$ cat config.mk
export PLATFORM = asap7
export DESIGN_NAME = spi_tx_arbiter_flat
export DESIGN_NICKNAME = d
export VERILOG_FILES = /design/src/rtl/spi_arb_pkg.sv /design/src/rtl/spi_tx_arbiter_if.sv /design/src/rtl/rr_arbiter.sv /design/src/rtl/spi_tx_arbiter.sv /design/src/flat_wrapper.sv
export SDC_FILE = /design/constraint.sdc
export NUM_CORES = 1
export LEC_CHECK = 0
export ABC_AREA = 1
export BUFFER_PORTS_ARGS = -buffer_cell BUFx3_ASAP7_75t_R
export CORE_MARGIN = 1
export CORE_UTILIZATION = 50
export CORNER = BC
export DETAILED_ROUTE_END_ITERATION = 12
export GPL_ROUTABILITY_DRIVEN = 0
export PLACE_DENSITY = 0.75
export SLEW_MARGIN = 20
export SYNTH_ARGS = -nofsm -noshare
export SYNTH_HDL_FRONTEND = slang
export SYNTH_HIERARCHICAL = 1
export SYNTH_MINIMUM_KEEP_SIZE = 0
export SYNTH_SLANG_ARGS = --single-unit
$ cat constraint.sdc
# times in ps, capacitances in fF
create_clock -name clk -period 242 [get_ports clk]
set_input_delay 48.4 -clock clk [delete_from_list [all_inputs] [get_ports clk]]
set_output_delay 48.4 -clock clk [all_outputs]
set_load 2 [all_outputs]
$ cat src/rtl/spi_arb_pkg.sv
// Shared types and sizing helpers for the SPI transmitter arbiter.
package spi_arb_pkg;

  typedef enum logic [2:0] {
    StIdle,
    StCsSetup,
    StLoad,
    StWaitDone,
    StByteGap,
    StCsHold,
    StGap
  } arb_state_e;

  // grant_id is exported at a fixed width so NUM_REQ up to 8 fits.
  localparam int unsigned GRANT_W = 3;

  // Counter width able to hold 0..n-1; never narrower than one bit.
  function automatic int unsigned cnt_width(input int unsigned n);
    return (n > 1) ? $clog2(n) : 1;
  endfunction

  function automatic int unsigned max_u(input int unsigned a, input int unsigned b);
    return (a > b) ? a : b;
  endfunction

endpackage

$ cat src/rtl/spi_tx_arbiter_if.sv
// Requester and byte-engine handshake bundle around the SPI transmit arbiter.
interface spi_tx_arbiter_if #(
  parameter int unsigned NUM_REQ = 4
);
  logic [NUM_REQ-1:0]   req;
  logic [8*NUM_REQ-1:0] req_data;
  logic [NUM_REQ-1:0]   req_last;
  logic [NUM_REQ-1:0]   req_ack;
  logic                 spi_load;
  logic [7:0]           spi_data_out;
  logic                 spi_done;
  logic [NUM_REQ-1:0]   cs_n;

  modport master (
    input  req, req_data, req_last, spi_done,
    output req_ack, spi_load, spi_data_out, cs_n
  );

  modport slave (
    output req, req_data, req_last, spi_done,
    input  req_ack, spi_load, spi_data_out, cs_n
  );
endinterface

$ cat src/rtl/rr_arbiter.sv
// Combinational round-robin pick: first set req bit after last_grant, wrapping.
module rr_arbiter #(
  parameter int unsigned NUM_REQ = 4
) (
  input  logic [NUM_REQ-1:0]         req,
  input  logic [$clog2(NUM_REQ)-1:0] last_grant,
  output logic [NUM_REQ-1:0]         grant,
  output logic [$clog2(NUM_REQ)-1:0] grant_idx,
  output logic                       grant_valid
);

  int unsigned cand;

  always_comb begin
    grant       = '0;
    grant_idx   = '0;
    grant_valid = 1'b0;
    cand        = 0;
    for (int unsigned k = 1; k <= NUM_REQ; k++) begin
      cand = (int'(last_grant) + k) % NUM_REQ;
      if (!grant_valid && req[cand]) begin
        grant_valid = 1'b1;
        grant[cand] = 1'b1;
        grant_idx   = ($clog2(NUM_REQ))'(cand);
      end
    end
  end

endmodule

$ cat src/rtl/spi_tx_arbiter.sv
// Shares one SPI byte engine among NUM_REQ requesters with round-robin grant,
// per-requester chip select timing, multi-byte bursts and a done watchdog.
module spi_tx_arbiter
  import spi_arb_pkg::*;
#(
  parameter int unsigned NUM_REQ         = 4,
  parameter int unsigned CS_SETUP_CYCLES = 4,
  parameter int unsigned CS_HOLD_CYCLES  = 4,
  parameter int unsigned GAP_CYCLES      = 2,
  parameter int unsigned TIMEOUT_CYCLES  = 256
) (
  input  logic               clk,
  input  logic               reset,
  spi_tx_arbiter_if.master   bus,
  output logic               busy,
  output logic [GRANT_W-1:0] grant_id,
  output logic               timeout_err
);

  localparam int unsigned IDX_W  = $clog2(NUM_REQ);
  localparam int unsigned TIME_W = max_u(cnt_width(CS_SETUP_CYCLES),
                                         max_u(cnt_width(CS_HOLD_CYCLES),
                                               cnt_width(GAP_CYCLES)));
  localparam int unsigned WD_W   = cnt_width(TIMEOUT_CYCLES);

  localparam logic [TIME_W-1:0] SetupLast = TIME_W'(CS_SETUP_CYCLES - 1);
  localparam logic [TIME_W-1:0] HoldLast  = TIME_W'(CS_HOLD_CYCLES - 1);
  localparam logic [TIME_W-1:0] GapLast   = TIME_W'(GAP_CYCLES - 1);
  localparam logic [WD_W-1:0]   WdLast    = WD_W'(TIMEOUT_CYCLES - 1);

  arb_state_e         state_q, state_d;
  logic [TIME_W-1:0]  cnt_q, cnt_d;
  logic [WD_W-1:0]    wd_q, wd_d;
  logic [IDX_W-1:0]   grant_q, grant_d;
  logic [IDX_W-1:0]   last_grant_q, last_grant_d;
  logic               last_q, last_d;
  logic [NUM_REQ-1:0] ack_q, ack_d;
  logic [NUM_REQ-1:0] cs_n_q, cs_n_d;
  logic               load_q, load_d;
  logic [7:0]         data_q, data_d;
  logic               busy_q, busy_d;
  logic               tmo_q, tmo_d;

  logic [NUM_REQ-1:0] arb_grant;
  logic [IDX_W-1:0]   arb_idx;
  logic               arb_valid;

  rr_arbiter #(
    .NUM_REQ (NUM_REQ)
  ) u_rr_arbiter (
    .req         (bus.req),
    .last_grant  (last_grant_q),
    .grant       (arb_grant),
    .grant_idx   (arb_idx),
    .grant_valid (arb_valid)
  );

  always_comb begin
    state_d      = state_q;
    cnt_d        = cnt_q;
    wd_d         = wd_q;
    grant_d      = grant_q;
    last_grant_d = last_grant_q;
    last_d       = last_q;
    ack_d        = '0;
    cs_n_d       = cs_n_q;
    load_d       = 1'b0;
    data_d       = data_q;
    tmo_d        = tmo_q;

    unique case (state_q)
      StIdle: begin
        if (arb_valid) begin
          grant_d = arb_idx;
          cs_n_d  = ~arb_grant;
          cnt_d   = '0;
          state_d = StCsSetup;
        end
      end
      StCsSetup: begin
        if (cnt_q == SetupLast) begin
          state_d = StLoad;
        end else begin
          cnt_d = (cnt_q == '1) ? cnt_q : cnt_q + 1'b1;
        end
      end
      StLoad: begin
        // The driven byte doubles as the latch; it holds until the next LOAD.
        data_d  = bus.req_data[{grant_q, 3'b000} +: 8];
        last_d  = bus.req_last[grant_q];
        load_d  = 1'b1;
        wd_d    = '0;
        state_d = StWaitDone;
      end
      StWaitDone: begin
        if (bus.spi_done) begin
          ack_d[grant_q] = 1'b1;
          cnt_d          = '0;
          state_d        = last_q ? StCsHold : StByteGap;
        end else if (wd_q == WdLast) begin
          tmo_d   = 1'b1;
          cnt_d   = '0;
          state_d = StCsHold;
        end else begin
          wd_d = (wd_q == '1) ? wd_q : wd_q + 1'b1;
        end
      end
      StByteGap: begin
        if (bus.req[grant_q]) begin
          state_d = StLoad;
        end else begin
          cnt_d   = '0;
          state_d = StCsHold;
        end
      end
      StCsHold: begin
        if (cnt_q == HoldLast) begin
          cs_n_d       = '1;
          last_grant_d = grant_q;
          cnt_d        = '0;
          state_d      = StGap;
        end else begin
          cnt_d = (cnt_q == '1) ? cnt_q : cnt_q + 1'b1;
        end
      end
      StGap: begin
        if (cnt_q == GapLast) begin
          state_d = StIdle;
        end else begin
          cnt_d = (cnt_q == '1) ? cnt_q : cnt_q + 1'b1;
        end
      end
      default: begin
        cs_n_d  = '1;
        state_d = StIdle;
      end
    endcase

    busy_d = (state_d != StIdle);
  end

  always_ff @(posedge clk) begin
    if (reset) begin
      state_q      <= StIdle;
      cnt_q        <= '0;
      wd_q         <= '0;
      grant_q      <= '0;
      last_grant_q <= IDX_W'(NUM_REQ - 1);
      last_q       <= 1'b0;
      ack_q        <= '0;
      cs_n_q       <= '1;
      load_q       <= 1'b0;
      data_q       <= '0;
      busy_q       <= 1'b0;
      tmo_q        <= 1'b0;
    end else begin
      state_q      <= state_d;
      cnt_q        <= cnt_d;
      wd_q         <= wd_d;
      grant_q      <= grant_d;
      last_grant_q <= last_grant_d;
      last_q       <= last_d;
      ack_q        <= ack_d;
      cs_n_q       <= cs_n_d;
      load_q       <= load_d;
      data_q       <= data_d;
      busy_q       <= busy_d;
      tmo_q        <= tmo_d;
    end
  end

  assign bus.req_ack      = ack_q;
  assign bus.spi_load     = load_q;
  assign bus.spi_data_out = data_q;
  assign bus.cs_n         = cs_n_q;
  assign busy             = busy_q;
  assign grant_id         = GRANT_W'(grant_q);
  assign timeout_err      = tmo_q;

endmodule
$ cat src/flat_wrapper.sv
// flat-port wrapper written by rule: the top's interface ports become plain ports
module spi_tx_arbiter_flat import spi_arb_pkg::*;
#(
  parameter int unsigned NUM_REQ         = 4,
  parameter int unsigned CS_SETUP_CYCLES = 4,
  parameter int unsigned CS_HOLD_CYCLES  = 4,
  parameter int unsigned GAP_CYCLES      = 2,
  parameter int unsigned TIMEOUT_CYCLES  = 256
)
  (clk, reset, busy, grant_id, timeout_err, bus_req, bus_req_data, bus_req_last, bus_spi_done, bus_req_ack, bus_spi_load, bus_spi_data_out, bus_cs_n);
  spi_tx_arbiter_if #(.NUM_REQ(NUM_REQ)) bus_i ();
  input  logic clk;
  input  logic reset;
  output logic busy;
  output logic [GRANT_W-1:0] grant_id;
  output logic timeout_err;
  input wire logic [$bits(bus_i.req)-1:0] bus_req;
  input wire logic [$bits(bus_i.req_data)-1:0] bus_req_data;
  input wire logic [$bits(bus_i.req_last)-1:0] bus_req_last;
  input wire logic [$bits(bus_i.spi_done)-1:0] bus_spi_done;
  output wire logic [$bits(bus_i.req_ack)-1:0] bus_req_ack;
  output wire logic [$bits(bus_i.spi_load)-1:0] bus_spi_load;
  output wire logic [$bits(bus_i.spi_data_out)-1:0] bus_spi_data_out;
  output wire logic [$bits(bus_i.cs_n)-1:0] bus_cs_n;
  assign bus_i.req = bus_req;
  assign bus_i.req_data = bus_req_data;
  assign bus_i.req_last = bus_req_last;
  assign bus_i.spi_done = bus_spi_done;
  assign bus_req_ack = bus_i.req_ack;
  assign bus_spi_load = bus_i.spi_load;
  assign bus_spi_data_out = bus_i.spi_data_out;
  assign bus_cs_n = bus_i.cs_n;
  spi_tx_arbiter #(.NUM_REQ(NUM_REQ), .CS_SETUP_CYCLES(CS_SETUP_CYCLES), .CS_HOLD_CYCLES(CS_HOLD_CYCLES), .GAP_CYCLES(GAP_CYCLES), .TIMEOUT_CYCLES(TIMEOUT_CYCLES)) u_core (.clk(clk), .reset(reset), .bus(bus_i), .busy(busy), .grant_id(grant_id), .timeout_err(timeout_err));
endmodule
==> run_results.csv, run 1 <==
group,metric,value,unit
status,outcome,"finished clean",
setup_path,crit_path_max_fanout,4,
setup_path,rrSetupSlack,1,ps
detailed_routing,ant_nets,0,
global_route,maximum_number_of_pins_on_one_net_before_global_route_repair,17,
logic_synthesis,synth_top_flop_cell,"DFFHQNx1_ASAP7_75t_R",
timing,layout_worst_path_cycle_share,99.46,%
hold_path,min-delay-start,"reset",
detailed_routing,detail_route.wl_per_cell,1.515,um
timing,unrepaired_setup_endpoints_after_global_routing,"yes",
clock_tree,path_clk_slew,27,ps
setup_path,path_cells,"INVx2, BUFx6f, XNOR2x2, OAI21x1, NAND2x2, OR4x1, INVx1, NAND2x1, NAND3x1, NOR2x1, AND3x1, NOR2x1",
finish,layout_commonest_cell,"BUFx3_ASAP7_75t_R",
timing,timing.final.hold_violations,0,
logic_synthesis,synthesis.area_per_instance,0.1180,sq um
setup_path,timing.critical_path.to_type,"flip-flop",
timing,timing.fmax,4155,MHz
finish,post-route-util,63.78,%
global_route,groute.usage.overall,7.942,%
timing,setup_viol,0,
floorplanning,top_level_ports,65,
clock_tree,clock-sinks,37,
setup_path,worst_path_max_delay_cell,"DFFHQNx1_ASAP7_75t_R",
detailed_routing,vias,3023,
place,place.detailed.hpwl,645.5,um
logic_synthesis,synth_xor_xnor_area_share,0.8031,%
timing,timing.final.crit_period,240.7,ps
hold_path,min_delay_path_depth,2,
setup_path,critical_path_buf_inv_count,3,
logic_synthesis,netlist_area,41.76,sq um
clock_tree,max_root_sink_buffers,2,
floorplanning,die_height,11.14,um
power_and_ir_drop,power-per-cell-area,11440,nW/um^2
hold_path,hold_path_class,"in -> reg",
detailed_routing,routed_via_density,6.010,
setup_path,worstReg2RegStart,"u_core/last_grant_q[0]",
power_and_ir_drop,p_total,590.0,uW
logic_synthesis,synth_comb_area_leader,"simple AND/OR/NAND/NOR gates",
logic_synthesis,yosys_register_bits,37,
timing,slew-limit-headroom,81.19,%
logic_synthesis,post-synth-top-area-fraction,25.84,%
finish,most_frequent_cells_in_the_layout,"86 x BUFx3_ASAP7_75t_R, 49 x NAND2x1_ASAP7_75t_R, 46 x INVx1_ASAP7_75t_R, 37 x DFFHQNx1_ASAP7_75t_R, 35 x NOR2x1_ASAP7_75t_R",
place,port-buffer-count,63,
floorplanning,die_area,124.1,sq um
logic_synthesis,synth_area_leaders,"DFFHQNx1_ASAP7_75t_R 26%, NAND2x1_ASAP7_75t_R 11%, NOR2x1_ASAP7_75t_R 7.3%",
floorplanning,rows,33,
setup_path,crit_path_category,"reg -> reg",
place,dpl.cell_count,490,
setup_path,crit_path_frequent_cell,"NOR2x1_ASAP7_75t_R",
finish,antenna-diode-count,0,
setup_path,timing.critical_path.arrival,271,ps
global_route,globalRoute.totalOverflow,0,
logic_synthesis,post-synth-top-area-cell,"DFFHQNx1_ASAP7_75t_R",
clock_tree,tritoncts.num_buffers,5,
clock_tree,cts-root-buf,"BUFx2_ASAP7_75t_R",
clock_tree,cts_htree_levels,2,
logic_synthesis,synth_compound_area_share,27.44,%
logic_synthesis,seq_area_frac_synth,25.84,%
logic_synthesis,yosys_warnings,34,
detailed_routing,wl_m2,278,um
clock_tree,clock_latency,39,ps
finish,final_cell_area,51.55,sq um
detailed_routing,m4_wirelength,73,um
setup_path,max_stage_delay,44,ps
floorplanning,dieWidth,11.14,um
detailed_routing,m3_wirelength,385,um
clock_tree,cts_tree,"built",
logic_synthesis,synthCells,354,
logic_synthesis,synth_simple_gate_area_share,35.54,%
setup_path,crit_family,"simple AND/OR/NAND/NOR gates",
setup_path,cp_data_required_time,273,ps
job,max_cap_viol_count,0,
detailed_routing,firstDrtPassIters,3,
power_and_ir_drop,leakage,35.16,nW
setup_path,setup.worst_path.start_class,"flip-flop",
place,area_after_dpl,49.75,sq um
global_route,global_route_wire_length_before_repair,1.296,mm
timing,finalMaxSlewViolations,0,
floorplanning,floorplan.initialDensity,51.66,%
finish,drive_gt1_share,38.90,%
logic_synthesis,post_synth_num_cell_types,34,
setup_path,reg2reg_depth,12,
detailed_routing,drt_iter0_markers,52,
finish,finish.cell_count_without_fillers,503,
timing,worst_slew_pin_slew,60.20,ps
detailed_routing,detail_route.wirelength,762,um
global_route,first_global_vias,3049,
detailed_routing,route.detailed.drc,0,
finish,nets,479,
finish,areaGrowthSynthToFinish,23.46,%
logic_synthesis,yosys.area_share.adder,0,%
setup_path,reg2reg_to,"u_core/cnt_q[0]",
power_and_ir_drop,highest_ir_drop_seen_on_vdd,6.806,mV
timing,final.setup_skew,3.789,ps
floorplanning,design.core.area,80.83,sq um
logic_synthesis,synthesis.nets,397,
hold_path,timing.hold.worst_endpoint,"u_core/cnt_q[1]",
logic_synthesis,ys_async_sr_fraction,0,%
-- repair_timing --
action	CTS	global route
resized for setup	2	3
hold buffers	0	0
setup buffers	2	2
cloned	1	0
endpoints found under the setup margin	6	6
pin swaps	1	11
-- cell families (layout without fill, tap and decap cells) --
group | after synthesis | count (layout)
AOI/OAI and AO/OA | 105 | 105
xor gates and xnor gates | 2 | 2
buffers and inverters | 72 | 155
DFF | 37 | 37
other | 1 | 1
and+or+nand+nor | 137 | 137
-- layer usage --
metal	track usage, %	part of all wire, %	up-vias
M3	16.78	51	150
M1	-	-	1296
M6	0	0	0
M4	3.462	9.6	33
M5	1.967	3.1	0
M7	0	0	-
M2	16.19	36	1544
-- worst max path at each step --
stage,startpoint,end,cells past startpoint
3_5_place_dp,u_core/last_grant_q[0],u_core/bus.cs_n[1],14
4_1_cts,u_core/last_grant_q[0],u_core/cnt_q[1],13
3_3_place_gp,u_core/last_grant_q[0],u_core/cnt_q[0],14
5_1_grt,u_core/last_grant_q[0],u_core/cnt_q[0],13
2_1_floorplan,u_core/last_grant_q[0],u_core/cnt_q[0],14
6_report,u_core/last_grant_q[0],u_core/cnt_q[0],12
-- cell usage after synthesis, types with 3 or more instances --
library cell and instances:
AND2x2_ASAP7_75t_R 8, NAND2x1_ASAP7_75t_R 51, AND3x1_ASAP7_75t_R 5, OAI21x1_ASAP7_75t_R 20
BUFx6f_ASAP7_75t_R 3, BUFx2_ASAP7_75t_R 8, NOR2x1_ASAP7_75t_R 35, NAND3x1_ASAP7_75t_R 11
AO21x1_ASAP7_75t_R 26, DFFHQNx1_ASAP7_75t_R 37, OA21x2_ASAP7_75t_R 26, INVx2_ASAP7_75t_R 4
NOR2x2_ASAP7_75t_R 10, AO22x1_ASAP7_75t_R 12, AOI21x1_ASAP7_75t_R 16, NAND2x2_ASAP7_75t_R 7
NOR3x1_ASAP7_75t_R 3, INVx1_ASAP7_75t_R 49, NAND3x2_ASAP7_75t_R 3
-- final cells by class --
class | count | area, sq um
tie cells | 1 | 0.04374
repair buffers | 88 | 7.815
flip-flops and latches | 37 | 10.79
fillers | 459 | 29.28
clock buffers | 8 | 1.268
inverters | 59 | 2.960
well taps | 66 | 1.925
multi-input cells | 244 | 26.75
-- state kept, by name (all words and copies together), names as in the netlist --
| register | count |
|---|---|
| u_core/bus.cs_n | 4 |
| u_core/bus.req_ack | 4 |
| u_core/bus.spi_data_out | 8 |
| u_core/bus.spi_load | 1 |
| u_core/busy | 1 |
| u_core/cnt_q | 2 |
| u_core/grant_q | 2 |
| u_core/last_grant_q | 2 |
| u_core/last_q | 1 |
| u_core/state_q | 3 |
| u_core/timeout_err | 1 |
| u_core/wd_q | 8 |
-- stage by stage --
step	hold slack [ps]	setup slack [ps]	TNS, ps
6_report	18.93	1.303	0
2_1_floorplan	35.58	-2.007	-3.862
4_1_cts	18.12	0.8841	0
3_3_place_gp	36.63	2.789	0
3_5_place_dp	37.25	-2.403	-5.807
5_1_grt	18.16	-7.061	-18.10
-- where the power goes --
| group | switching [mW] | internal [mW] |
|---|---|---|
| clock network | 0.0822 | 0.139 |
| logic | 0.0670 | 0.0592 |
| registers | 0.00759 | 0.235 |
(Power assumes the default switching activity.)
==> run 2, diff against run 1 <==
--- a/config.mk
+++ b/config.mk
@@ -13,6 +13,7 @@
 export DETAILED_ROUTE_END_ITERATION = 12
 export GPL_ROUTABILITY_DRIVEN = 0
 export PLACE_DENSITY = 0.75
+export REMOVE_ABC_BUFFERS = 1
 export SLEW_MARGIN = 20
 export SYNTH_ARGS = -nofsm -noshare
 export SYNTH_HDL_FRONTEND = slang
==> run 2 against run 1 <==
  * Die area unchanged
  * Clock power about the same
  * Largest power group unchanged
  * Critical path depth is 1 higher
  * Final cell count up 0.99%
==> run_results.csv, run 2 (synthesis results as in run 1) <==
group,metric,value,unit
timing,worst_slack,1.794,ps
finish,areaGrowthSynthToFinish,24.37,%
detailed_routing,vias,3079,
finish,most_frequent_cells_in_the_layout,"91 x BUFx3_ASAP7_75t_R, 50 x NAND2x1_ASAP7_75t_R, 46 x INVx1_ASAP7_75t_R, 37 x DFFHQNx1_ASAP7_75t_R, 35 x NOR2x1_ASAP7_75t_R",
setup_path,crit_path_max_fanout,6,
global_route,globalRoute.totalOverflow,0,
floorplanning,floorplan.initialDensity,51.66,%
detailed_routing,ant_nets,0,
setup_path,crit_path_category,"reg -> reg",
floorplanning,dieWidth,11.14,um
timing,slew-limit-headroom,81.06,%
setup_path,cp_data_required_time,270,ps
setup_path,timing.critical_path.arrival,268,ps
timing,layout_worst_path_cycle_share,99.26,%
timing,timing.final.hold_violations,0,
finish,multi_input_area,26.70,sq um
clock_tree,cts_hold_buf,0,
clock_tree,clock_latency,39,ps
timing,unrepaired_setup_endpoints_after_global_routing,"yes",
place,post-place-ws,-4.171,ps
global_route,groute.usage.overall,8.123,%
floorplanning,rows,33,
global_route,global_route_wire_length_before_repair,1.334,mm
setup_path,setup.worst_path.start_class,"flip-flop",
hold_path,hold_path_class,"in -> reg",
clock_tree,tritoncts.num_buffers,5,
setup_path,timing.critical_path.to_type,"flip-flop",
setup_path,worstReg2RegStart,"u_core/last_grant_q[0]",
job,max_cap_viol_count,0,
place,port-buffer-count,63,
detailed_routing,detail_route.wirelength,787,um
floorplanning,die_height,11.14,um
power_and_ir_drop,power-per-cell-area,11390,nW/um^2
place,area_after_dpl,49.98,sq um
power_and_ir_drop,highest_ir_drop_seen_on_vdd,2.921,mV
timing,worst_slew_pin_slew,60.61,ps
clock_tree,cts-root-buf,"BUFx2_ASAP7_75t_R",
timing,final.setup_skew,3.155,ps
finish,post-route-util,64.25,%
detailed_routing,detail_route.wl_per_cell,1.549,um
finish,final.fill_count,482,
detailed_routing,route.detailed.drc,0,
setup_path,crit_start,"u_core/last_grant_q[0]",
timing,timing.fmax,4163,MHz
floorplanning,design.core.area,80.83,sq um
clock_tree,clock-sinks,37,
clock_tree,path_clk_slew,27,ps
floorplanning,die_area,124.1,sq um
power_and_ir_drop,p_total,591.7,uW
clock_tree,max_root_sink_buffers,2,
finish,final_cell_area,51.93,sq um
finish,nets,484,
finish,antenna-diode-count,0,
floorplanning,top_level_ports,65,
finish,ff_latch_area,10.79,sq um
global_route,first_global_vias,3124,
timing,totalNegativeSetupSlack,0,ps
clock_tree,cts_tree,"built",
global_route,maximum_number_of_pins_on_one_net_before_global_route_repair,16,
finish,layout_commonest_cell,"BUFx3_ASAP7_75t_R",
detailed_routing,drt_iter0_markers,45,
detailed_routing,firstDrtPassIters,3,
hold_path,min-delay-start,"reset",
detailed_routing,routed_via_density,6.061,
timing,setup_viol,0,
power_and_ir_drop,leakage,35.61,nW
place,place.detailed.hpwl,653.9,um
timing,timing.final.crit_period,240.2,ps
timing,finalMaxSlewViolations,0,
clock_tree,cts_htree_levels,2,
finish,drive_gt1_share,39.37,%
status,outcome,"finished clean",
## run 2: cell types whose count changed in the layout (fill, tap and decap cells not counted), sizes merged
cell	delta
BUF	+5
## run 2: routing by layer
layer | routed length, um | track usage [%] | share of wire, %
M7 | 0 | 0 | 0
M6 | 0 | 0 | 0
M5 | 61 | 3.426 | 7.8
M4 | 45 | 1.927 | 5.7
M3 | 392 | 17.33 | 50
M2 | 287 | 16.60 | 36
## run 2: where the power goes
part | switching (mW) | leakage (nW) | internal, mW | total, mW
registers | 0.00767 | 5.85 | 0.235 | 0.243
clock network | 0.0828 | 1.13 | 0.139 | 0.221
logic | 0.0675 | 28.6 | 0.0597 | 0.127
total | 0.158 | 35.6 | 0.434 | 0.592
## run 2: cell type report
| class | instances | area share, % |
|---|---|---|
| Clock buffer | 8 | 2.442 |
| Inverter | 59 | 5.699 |
| Multi-Input combinational cell | 244 | 51.40 |
| Sequential cell | 37 | 20.77 |
| Tap cell | 66 | 3.706 |
| Tie cell | 1 | 0.08422 |
| Timing Repair Buffer | 93 | 15.89 |
## run 2: critical path, stage by stage, from the launching register on
cell and delay, ps:
DFFHQNx1_ASAP7_75t_R 44, INVx2_ASAP7_75t_R 10, BUFx6f_ASAP7_75t_R 16, XNOR2x2_ASAP7_75t_R 33, BUFx6f_ASAP7_75t_R 16, NOR2x2_ASAP7_75t_R 9
NOR2x2_ASAP7_75t_R 13, NAND2x2_ASAP7_75t_R 19, NOR3x1_ASAP7_75t_R 12, NOR2x1_ASAP7_75t_R 10, NAND2x1_ASAP7_75t_R 7, AND3x1_ASAP7_75t_R 12
AO21x1_ASAP7_75t_R 17, NAND2x1_ASAP7_75t_R 8
## run 2: path summary, 6_finish.rpt
check	end	slack (ps)	cells past startpoint
hold / removal	u_core/cnt_q[1]	18	2
setup / recovery	u_core/bus.cs_n[1]	2	13
setup reg to reg	u_core/bus.cs_n[1]	2	13
hold reg to reg	u_core/wd_q[6]	37	1
## run 2: metrics by stage
step | hold WS, ps | cells
5_1_grt | 16.36 | 508
2_1_floorplan | 35.63 | 341
6_report | 17.65 | 508
3_3_place_gp | 36.61 | 494
3_5_place_dp | 37.01 | 494
4_1_cts | 16.88 | 505
## run 2: repair_timing
item                                    4_1_cts  5_1_grt
setup buffers                                 2        3
cloned                                        1        0
endpoints found under the setup margin        3        6
pin swaps                                     1        6
resized for setup                             0        6
